[src/rtl/alu_op_sequencer.sv]
// Operation sequencer for the 8-bit calculator datapath: owns the A/B/Y registers,
// drives the ALU opcode select, and queues one extra request behind the running op.
module alu_op_sequencer #(
    parameter int unsigned WIDTH = 8,
    parameter int unsigned CNT_W = 8
) (
    input  logic             clock,
    input  logic             reset,
    input  logic             go,
    input  logic [3:0]       op,
    input  logic [WIDTH-1:0] sw_val,
    input  logic [WIDTH-1:0] alu_y,
    output logic [3:0]       alu_sel,
    output logic [WIDTH-1:0] A,
    output logic [WIDTH-1:0] B,
    output logic [WIDTH-1:0] Y,
    output logic             busy,
    output logic             done,
    output logic             zero,
    output logic             ovf_err,
    output logic [CNT_W-1:0] op_count
);

    typedef enum logic [2:0] {
        StIdle,
        StSettle,
        StExec,
        StSwp2,
        StSwp3,
        StDone
    } state_e;

    localparam logic [3:0] OpLastAlu = 4'd12;
    localparam logic [3:0] OpSto     = 4'd13;
    localparam logic [3:0] OpSwp     = 4'd14;
    localparam logic [3:0] OpLoad    = 4'd15;

    state_e           stateQ, stateD;
    logic             goQ;
    logic [3:0]       opQ, opD;
    logic [3:0]       selQ, selD;
    logic [WIDTH-1:0] aQ, aD, bQ, bD, yQ, yD, tmpQ, tmpD;
    logic             busyQ, busyD;
    logic             zeroQ, zeroD;
    logic             ovfQ, ovfD;
    logic             pendingQ, pendingD;
    logic [3:0]       pendOpQ, pendOpD;
    logic [CNT_W-1:0] cntQ, cntD;
    logic             goRise;

    assign goRise = go & ~goQ;

    always_ff @(posedge clock or negedge reset) begin
        if (!reset) begin
            stateQ   <= StIdle;
            goQ      <= 1'b0;
            opQ      <= '0;
            selQ     <= '0;
            aQ       <= '0;
            bQ       <= '0;
            yQ       <= '0;
            tmpQ     <= '0;
            busyQ    <= 1'b0;
            zeroQ    <= 1'b1;
            ovfQ     <= 1'b0;
            pendingQ <= 1'b0;
            pendOpQ  <= '0;
            cntQ     <= '0;
        end else begin
            stateQ   <= stateD;
            goQ      <= go;
            opQ      <= opD;
            selQ     <= selD;
            aQ       <= aD;
            bQ       <= bD;
            yQ       <= yD;
            tmpQ     <= tmpD;
            busyQ    <= busyD;
            zeroQ    <= zeroD;
            ovfQ     <= ovfD;
            pendingQ <= pendingD;
            pendOpQ  <= pendOpD;
            cntQ     <= cntD;
        end
    end

    always_comb begin
        stateD   = stateQ;
        opD      = opQ;
        selD     = selQ;
        aD       = aQ;
        bD       = bQ;
        yD       = yQ;
        tmpD     = tmpQ;
        busyD    = busyQ;
        zeroD    = zeroQ;
        ovfD     = ovfQ;
        pendingD = pendingQ;
        pendOpD  = pendOpQ;
        cntD     = cntQ;

        unique case (stateQ)
            StIdle: begin
                // A request captured during the final DONE cycle starts from here.
                if (pendingQ) begin
                    opD      = pendOpQ;
                    selD     = pendOpQ;
                    busyD    = 1'b1;
                    pendingD = 1'b0;
                    stateD   = StSettle;
                    if (goRise) begin
                        pendingD = 1'b1;
                        pendOpD  = op;
                    end
                end else if (goRise) begin
                    opD    = op;
                    selD   = op;
                    busyD  = 1'b1;
                    stateD = StSettle;
                end
            end
            StSettle: stateD = StExec;
            StExec: begin
                stateD = StDone;
                if (opQ <= OpLastAlu) begin
                    yD    = alu_y;
                    zeroD = (alu_y == '0);
                end else if (opQ == OpSto) begin
                    aD = yQ;
                end else if (opQ == OpLoad) begin
                    aD = sw_val;
                end else if (opQ == OpSwp) begin
                    tmpD   = aQ;
                    stateD = StSwp2;
                end
            end
            StSwp2: begin
                aD     = bQ;
                stateD = StSwp3;
            end
            StSwp3: begin
                bD     = tmpQ;
                stateD = StDone;
            end
            StDone: begin
                cntD = cntQ + 1'b1;
                if (pendingQ) begin
                    opD      = pendOpQ;
                    selD     = pendOpQ;
                    pendingD = 1'b0;
                    stateD   = StSettle;
                end else begin
                    busyD  = 1'b0;
                    stateD = StIdle;
                end
            end
            default: stateD = StIdle;
        endcase

        // Requests arriving mid-operation: queue one, drop and flag anything beyond.
        if (goRise && stateQ != StIdle) begin
            if (!pendingQ) begin
                pendingD = 1'b1;
                pendOpD  = op;
            end else begin
                ovfD = 1'b1;
            end
        end
    end

    assign alu_sel  = selQ;
    assign A        = aQ;
    assign B        = bQ;
    assign Y        = yQ;
    assign busy     = busyQ;
    assign done     = (stateQ == StDone);
    assign zero     = zeroQ;
    assign ovf_err  = ovfQ;
    assign op_count = cntQ;

endmodule

[config.mk]
export PLATFORM = ihp-sg13g2
export DESIGN_NAME = alu_op_sequencer
export DESIGN_NICKNAME = d
export VERILOG_FILES = /design/src/rtl/alu_op_sequencer.sv
export SDC_FILE = /design/constraint.sdc
export NUM_CORES = 1
export LEC_CHECK = 0
export BUFFER_PORTS_ARGS = -buffer_cell sg13g2_buf_2
export CORE_UTILIZATION = 50
export DETAILED_ROUTE_END_ITERATION = 16
export PLACE_DENSITY = 0.75
export SETUP_SLACK_MARGIN = 0.1
export SYNTH_ARGS = -nofsm -noshare
export SYNTH_HDL_FRONTEND = slang
export SYNTH_SLANG_ARGS = --single-unit
[constraint.sdc]
create_clock -name clock -period 2 [get_ports clock]
set_input_delay 0.2 -clock clock [delete_from_list [all_inputs] [get_ports clock]]
set_output_delay 0.2 -clock clock [all_outputs]
set_load 0.02 [all_outputs]
==> results_dict.tcl, run 1 <==
set metrics [dict create \
    status "finished clean" \
    drc_errors 0 \
    grt_setup_unrepaired "false" \
    synth.most_common_cell "dfrbpq_1" \
    ff2ff_path_depth 5 \
    vdd_drop_max_uv 10500 \
    avgSynthCellArea_sq_um 19.9 \
    diodes 0 \
    vias 1933 \
    drt_wl_total_mm 8.05 \
    final_max_slew_viol_count 0 \
    syn_nets 263 \
    synth.distinct_cells 32 \
    yosysSeqAreaShare 0.575 \
    path_cells "buf_1, nand3b_1, nand2_1, mux2_1, mux2_1" \
    drive_above_1_share 0.242 \
    cts.sink_count 56 \
    max-slew-margin-rel 0.804 \
    crit_path_max_incr_delay_ns 0.28 \
    finalHoldViolCount 0 \
    ctsRootBufferMaster "buf_4" \
    clock_latency_ns 0.23 \
    rows 25 \
    hold_buffers 0 \
    place_ws_ns 0.687 \
    cap_violations 0 \
    setup_violations 0 \
    area_growth_pct 14.0 \
    cts_resized 0 \
    first_pass_iters 4 \
    netlist_area_sq_mm 0.00477 \
    grt_usage 0.0656 \
    fin_worst_skew_ns 0.00426 \
    final_cell_area_sq_mm 0.00544 \
    worst_pin_slew_ns 0.490 \
    synth.ff_latch_count 56 \
    ant_nets 0 \
    finalCriticalPeriod_ns 1.33 \
    htree_levels 3 \
    crit_type "reg -> reg" \
    tritoncts "built" \
    grt_pass1_vias 2038 \
    dieArea_sq_mm 0.0176 \
    numPortBuffers 62 \
    power.total_w 0.00396 \
    fmax_mhz 752 \
    cts_max_path_buffers 2 \
    crit_arrival_ns 1.45 \
    grt_start_max_net_pins 9 \
    end_kind "register" \
    drt_first_iter_violations 126 \
    postCtsSetupBuffers 0 \
    timing.final.ws_setup_ns 0.669 \
    fin_util 0.593 \
    crit_top_cell "mux2_1" \
    grt_overflow_total 0 \
    leakage_nw 262 \
    crit_required_ns 2.12 \
    placed_area_sq_mm 0.00531 \
    via_per_inst 6.08 \
    r2r_slack_ns 0.67 \
    core_region_area_sq_mm 0.00916 \
    io_pins 63 \
    crit_slowest_cell "nand3b_1" \
    grt_pass1_wl_mm 12.8 \
    cts_buffers 9 \
    synth_area_leader_cell "dfrbpq_1" \
    layout.nets 343 \
    drv_fanout 0 \
    synth_common_cells "dfrbpq_1 (56), mux2_1 (29), o21ai_1 (21)" \
    gp_congestion 0.515 \
    start_util 0.521 \
    pwr_density_cell_mw_per_mm2 729 \
    dp_hpwl_mm 6.44 \
    post-route-period-util 0.665 \
    min_path_cells 1 \
    antenna_found_initial 0 \
    ys_warn_count 1 \
    crit_fanout 8 \
    tns_ns 0 \
    synthTopCellsByArea "dfrbpq_1 (58%), mux2_1 (11%), o21ai_1 (4.0%)" \
    die-height_microns 133 \
    min_path_type "in -> reg" \
    start_kind "register" \
    wl_per_cell_microns 25.3 \
    netlist_instances 240 \
    synthFlopType "dfrbpq_1" \
    die_x_microns 133 \
    yosys.area.top_type_share 0.575 \
    cts.clk_slew.worst_paths_ns 0.05 \
    tap_cells 0 \
]
-- flip-flops by register name, indices dropped and copies added, names as in the netlist --
| register | flops |
|---|---|
| busy | 1 |
| tmpQ | 8 |
| stateQ | 3 |
| pendOpQ | 4 |
| pendingQ | 1 |
| A | 8 |
| op_count | 8 |
| alu_sel | 4 |
| goQ | 1 |
| ovf_err | 1 |
| Y | 8 |
| B | 8 |
| zero | 1 |
-- worst paths after layout --
| kind | from | to |
|---|---|---|
| worst min register to register | op_count[7] | op_count[7] |
| worst max register to register | stateQ[2] | alu_sel[2] |
| min in group asynchronous | reset | A[0] |
| worst max-delay path | stateQ[2] | alu_sel[2] |
| worst min-delay path | go | goQ |
| max in group asynchronous | reset | A[5] |
-- worst max-delay path, delay by kind of cell, from the launching register on --
family | cells | cell delay [ns]
and+or+nand+nor | 2 | 0.50
muxes | 2 | 0.31
DFF | 1 | 0.22
buffers and inverters | 1 | 0.18
-- metrics by stage --
stage               instances  hold WS (ns)
global route              318        0.0187
finish                    318        0.0604
global placement          309         0.273
CTS                       318        0.0471
detailed placement        309         0.272
floorplan                 240         0.232
-- logic make-up (layout without fill, tap and decap cells) --
logic type | after synthesis | after routing | share of synthesized area
xor+xnor | 10 | 10 | 0.0304
mux | 29 | 29 | 0.110
buf+inv | 30 | 108 | 0.0571
simple gates | 72 | 72 | 0.138
flops | 56 | 56 | 0.575
compound gates | 43 | 43 | 0.0894
-- report_power, final --
group          total, W  internal [W]  switching [W]
sequential      0.00236       0.00213       0.000229
clock          0.000388      0.000166       0.000222
combinational   0.00122      0.000578       0.000643
-- cells in the final DEF (no fill, tap or decap), types with 2 or more instances in the layout --
cell type / synthesis / layout
and2_1: 8 / 8
buf_1: 7 / 21
nor4_1: 3 / 3
nand3_1: 20 / 20
o21ai_1: 21 / 21
xor2_1: 4 / 4
mux2_1: 29 / 29
nand2_1: 18 / 18
nand3b_1: 2 / 2
nand2b_1: 2 / 2
nor3_1: 2 / 2
a21oi_1: 11 / 11
nor2_1: 7 / 7
xnor2_1: 6 / 6
a22oi_1: 2 / 2
inv_1: 15 / 15
dfrbpq_1: 56 / 56
buf_2: 4 / 62
buf_4: 0 / 9
a21o_1: 9 / 9
-- layer usage --
metal | track usage | wire [microns]
Metal4 | 0 | 190
Metal2 | 0.157 | 3970
Metal3 | 0.111 | 3880
Metal5 | 0 | 0
-- final cells by class --
class                      count  area, sq um
sequential                    56         2740
inverter                      16         92.5
fill                         488         3730
multi-input combinational    154         1750
timing repair buffer          83          715
clock buffer                   9          131
No activity file was read; power rests on OpenSTA's default activity.
==> run 2: changes to the inputs <==
--- a/config.mk
+++ b/config.mk
@@ -6,9 +6,9 @@
 export NUM_CORES = 1
 export LEC_CHECK = 0
 export BUFFER_PORTS_ARGS = -buffer_cell sg13g2_buf_2
-export CORE_UTILIZATION = 50
+export CORE_UTILIZATION = 49
 export DETAILED_ROUTE_END_ITERATION = 16
-export PLACE_DENSITY = 0.75
+export PLACE_DENSITY = 0.77
 export SETUP_SLACK_MARGIN = 0.1
 export SYNTH_ARGS = -nofsm -noshare
 export SYNTH_HDL_FRONTEND = slang
==> constraint.sdc (replaced) <==
create_clock -name clock -period 1.15 [get_ports clock]
set_input_delay 0.115 -clock clock [delete_from_list [all_inputs] [get_ports clock]]
set_output_delay 0.115 -clock clock [all_outputs]
set_load 0.02 [all_outputs]
==> run 2 against run 1 <==
Sequential power rose by 74%. Highest routed layer unchanged. Cell count grew 8.8%. Largest cell class unchanged. Flip-flop and latch count did not move. Final area rose by 5.7%. Maximum frequency up 35%. Critical path depth unchanged. Setup slack worse by 0.50 ns. Die area increased by 1.5%. Critical endpoint is now tmpQ[0].
==> results_dict.tcl, run 2 (synthesis gave the netlist of run 1 again) <==
set metrics [dict create \
    cts.sink_count 56 \
    setup_violations 0 \
    pwr_density_cell_mw_per_mm2 1250 \
    drv_fanout 0 \
    grt_pass1_wl_mm 12.6 \
    first_pass_iters 4 \
    drt_wl_total_mm 8.24 \
    dp_hpwl_mm 6.48 \
    crit_fanout 8 \
    antenna_found_initial 0 \
    tns_ns 0 \
    use_metal3 0.106 \
    grt_start_max_net_pins 9 \
    cts_max_path_buffers 2 \
    leakage_nw 257 \
    drt_first_iter_violations 100 \
    numPortBuffers 62 \
    via_per_inst 5.61 \
    area_growth_pct 20.5 \
    end_kind "register" \
    place_ws_ns 0.0718 \
    grt_usage 0.0634 \
    finalHoldViolCount 0 \
    timing.final.ws_setup_ns 0.166 \
    post-route-period-util 0.855 \
    cts.clk_slew.worst_paths_ns 0.05 \
    vias 1941 \
    crit_type "reg -> reg" \
    wl_per_cell_microns 23.8 \
    clock_latency_ns 0.24 \
    ctsRootBufferMaster "buf_4" \
    min_path_type "in -> async" \
    core_region_area_sq_mm 0.00930 \
    start_util 0.513 \
    use_metal2 0.153 \
    vdd_drop_max_uv 29700 \
    dieArea_sq_mm 0.0179 \
    grt_overflow_total 0 \
    wl_metal2_mm 4.31 \
    grt_pass1_vias 2039 \
    htree_levels 3 \
    start_kind "register" \
    grt.busiest_layer "Metal2" \
    rows 25 \
    final_common_cell "buf_2" \
    diodes 0 \
    tap_cells 0 \
    stdcell_count 346 \
    dp_cells 315 \
    io_pins 63 \
    crit_arrival_ns 1.10 \
    cts_buffers 9 \
    die_x_microns 134 \
    status "finished clean" \
    grt_setup_unrepaired "false" \
    drc_errors 0 \
    fin_worst_skew_ns 0.00643 \
    gp_congestion 0.525 \
    max-slew-margin-rel 0.905 \
    cap_violations 0 \
    drive_above_1_share 0.295 \
    crit_required_ns 1.27 \
    fmax_mhz 1020 \
    wl_metal3_mm 3.80 \
    ant_nets 0 \
    grtUsagemetal4 0 \
    final_cell_mix "buf_2 (74), dfrbpq_1 (49), buf_1 (33)" \
    die-height_microns 134 \
    wl_metal4_microns 139 \
    layout.nets 364 \
    final_max_slew_viol_count 0 \
    finalCriticalPeriod_ns 0.984 \
    worst_pin_slew_ns 0.239 \
    tritoncts "built" \
]
run 2: area by class of cell:
class / count / area [sq um]
Fill cell: 475 / 3550
Sequential cell: 56 / 2760
Multi-Input combinational cell: 154 / 1770
Timing Repair Buffer: 104 / 947
Clock buffer: 16 / 181
Inverter: 16 / 92.5
run 2: stage by stage:
stage                      util  instance area, sq um  hold slack, ns  total power, W
after floorplan               -                  4780           0.147         0.00564
after global placement    0.578                  5380           0.214         0.00627
after detailed placement  0.578                  5380           0.214         0.00633
after CTS                 0.602                  5590          0.0524         0.00710
after global routing      0.618                  5750          0.0459         0.00756
final                     0.618                  5750          0.0585         0.00717
run 2: per-layer routing:
metal	vias up	share of wire
Metal1	1073	-
Metal2	837	0.52
Metal3	31	0.46
Metal4	0	0.017
Metal5	-	0
run 2: worst paths after layout:
check | cells past startpoint | to | startpoint | slack, ns
min in group clock | 2 | Y[0] | alu_y[0] | 0.08
max | 5 | tmpQ[0] | stateQ[1] | 0.17
max reg2reg | 5 | tmpQ[0] | stateQ[1] | 0.17
min reg2reg | 1 | op_count[7] | op_count[7] | 0.28
max in group asynchronous | 3 | busy | reset | 0.66
min | 1 | zero | reset | 0.06
run 2: what timing repair did:
action,in CTS,in global routing
hold buffers,1,0
hold endpoints to repair,1,0
pin swaps,1,5
setup endpoints to repair,17,40
gates resized for setup,3,9
setup buffers,1,13
run 2: worst max-delay path, stage by stage, from the launching register on:
cell      delay, ns
dfrbpq_2       0.21
nor2b_2        0.13
nand2_2        0.07
nor4_2         0.17
buf_8          0.13
mux2_1         0.16
run 2: report_power, final:
| group | switching [W] | internal, W |
|---|---|---|
| combinational | 0.00116 | 0.00114 |
| clock | 0.000406 | 0.000357 |
| sequential | 0.000392 | 0.00372 |
==> run 3: changes to the inputs <==
--- a/config.mk
+++ b/config.mk
@@ -8,7 +8,9 @@
 export BUFFER_PORTS_ARGS = -buffer_cell sg13g2_buf_2
 export CORE_UTILIZATION = 49
 export DETAILED_ROUTE_END_ITERATION = 16
+export GPL_ROUTABILITY_DRIVEN = 1
 export PLACE_DENSITY = 0.77
+export REMOVE_ABC_BUFFERS = 1
 export SETUP_SLACK_MARGIN = 0.1
 export SYNTH_ARGS = -nofsm -noshare
 export SYNTH_HDL_FRONTEND = slang
==> run 3 against run 2 <==
Critical path depth is 1 higher. Clock power down 11%. Utilization down 1.2 points. Global-route usage grew 0.12 points. Clock-buffer cell count decreased by 7. Via count fell by 2.4%. Sequential power hardly changed. First-iteration DRC count increased by 10%. Hold slack better by 0.017 ns. Register-to-register slack about the same. Combinational power decreased by 2%.
==> results_dict.tcl, run 3 (synthesis gave the netlist of run 1 again) <==
set metrics [dict create \
    die_x_microns 134 \
    fin_worst_skew_ns 0.00343 \
    wl_per_cell_microns 25.0 \
    clock_latency_ns 0.23 \
    cap_violations 0 \
    path_cells "buf_2, nand2b_1, nor2_2, buf_2, nand2_1, o21ai_1" \
    crit_arrival_ns 1.08 \
    grt_pass1_wl_mm 12.8 \
    use_metal3 0.105 \
    drv_fanout 0 \
    cts.sink_count 56 \
    start_util 0.513 \
    crit_type "reg -> reg" \
    core_region_area_sq_mm 0.00930 \
    fin_util 0.606 \
    worst_pin_slew_ns 0.216 \
    numPortBuffers 62 \
    ctsRootBufferMaster "buf_4" \
    final_cell_mix "buf_2 (70), dfrbpq_1 (50), mux2_1 (29)" \
    ant_nets 0 \
    drt_first_iter_violations 110 \
    layout.nets 358 \
    tritoncts "built" \
    htree_levels 3 \
    die-height_microns 134 \
    first_pass_iters 4 \
    p_comb_frac 0.321 \
    p_sw_w 0.00194 \
    via_per_inst 5.69 \
    tap_cells 0 \
    vias 1895 \
    dp_cells 315 \
    crit_path_max_incr_delay_ns 0.20 \
    stdcell_count 333 \
    crit_required_ns 1.25 \
    crit_top_cell "buf_2" \
    drive_above_1_share 0.297 \
    antenna_found_initial 0 \
    grt_setup_unrepaired "true" \
    area_growth_pct 18.2 \
    crit_fanout 8 \
    drt_wl_total_mm 8.33 \
    finalCriticalPeriod_ns 0.975 \
    grt_usage 0.0646 \
    post-route-period-util 0.848 \
    dieArea_sq_mm 0.0179 \
    status "finished clean" \
    cts.clk_slew.worst_paths_ns 0.05 \
    dp_hpwl_mm 6.54 \
    power.total_w 0.00705 \
    leakage_nw 259 \
    grtUsagemetal4 0 \
    p_sw_frac 0.276 \
    grt_pass1_vias 2014 \
    finalHoldViolCount 0 \
    cts_max_path_buffers 2 \
    gp_congestion 0.522 \
    start_kind "register" \
    cpLargestDelayFamily "simple AND/OR/NAND/NOR gates" \
    cp_num_buf_inv 2 \
    pwr_density_cell_mw_per_mm2 1250 \
    min_path_type "in -> reg" \
    seq_area_sq_mm 0.00275 \
    max-slew-margin-rel 0.914 \
    vdd_drop_max_uv 11700 \
    grt_overflow_total 0 \
    final_max_slew_viol_count 0 \
    p_int_w 0.00510 \
    grt_start_max_net_pins 9 \
    nFillCells 486 \
    tns_ns 0 \
    end_kind "register" \
    final_common_cell "buf_2" \
    cts_buffers 9 \
    setup_violations 0 \
    grt.busiest_layer "Metal2" \
    io_pins 63 \
    use_metal2 0.160 \
    clkPwrFrac 0.096 \
    crit_slowest_cell "dfrbpq_2" \
    seqPwrFrac 0.582 \
    drc_errors 0 \
    diodes 0 \
    rows 25 \
    multi_input_area_sq_mm 0.00177 \
    fmax_mhz 1030 \
]
## run 3: worst register-to-register path, stage delays in order, from the launching register on
cell      delay (ns)
dfrbpq_2        0.20
buf_2           0.10
nand2b_1        0.13
nor2_2          0.14
buf_2           0.16
nand2_1         0.07
o21ai_1         0.04
## run 3: timing repair
item | CTS | global route
setup endpoints to repair | 25 | 38
endpoints found under the hold margin | 1 | 0
pin swaps | 1 | 3
gates resized for setup | 4 | 12
setup buffers | 0 | 8
hold buffers | 1 | 0
gates cloned | 0 | 0
## run 3: layer usage
layer / wire, microns / vias to the layer above
Metal1: - / 1051
Metal2: 4420 / 817
Metal3: 3770 / 25
Metal4: 138 / 2
Metal5: 3 / -
## run 3: metrics by stage
step                instance area [sq um]  hold WS, ns  setup slack, ns
floorplan                            4590        0.147          -0.0448
global placement                     5380        0.214           0.0923
detailed placement                   5380        0.215           0.0718
CTS                                  5540       0.0658            0.103
global route                         5640       0.0486           0.0815
finish                               5640       0.0755            0.175
## run 3: final timing paths
path                            cells past startpoint         from  slack [ns]          end
worst min register to register                      1  op_count[7]        0.28  op_count[7]
worst max register to register                      6    stateQ[1]        0.17         B[7]
worst min-delay path                                2     alu_y[0]        0.08         Y[0]
worst max-delay path                                6    stateQ[1]        0.17         B[7]
max in group asynchronous                           3        reset        0.70  op_count[0]
min in group asynchronous                           1        reset        0.15         A[5]
## run 3: power groups by stage
stage               Clock [W]  Sequential, W  Combinational (W)
floorplan                   0        0.00440            0.00103
global placement            0        0.00413            0.00214
detailed placement          0        0.00414            0.00219
CTS                  0.000698        0.00412            0.00221
global route         0.000767        0.00418            0.00248
finish               0.000680        0.00410            0.00226
## run 3: final cells by class
class | count | share of cell area
Timing Repair Buffer | 98 | 0.157
Multi-Input combinational cell | 154 | 0.315
Clock buffer | 9 | 0.0232
Inverter | 16 | 0.0164
Sequential cell | 56 | 0.489
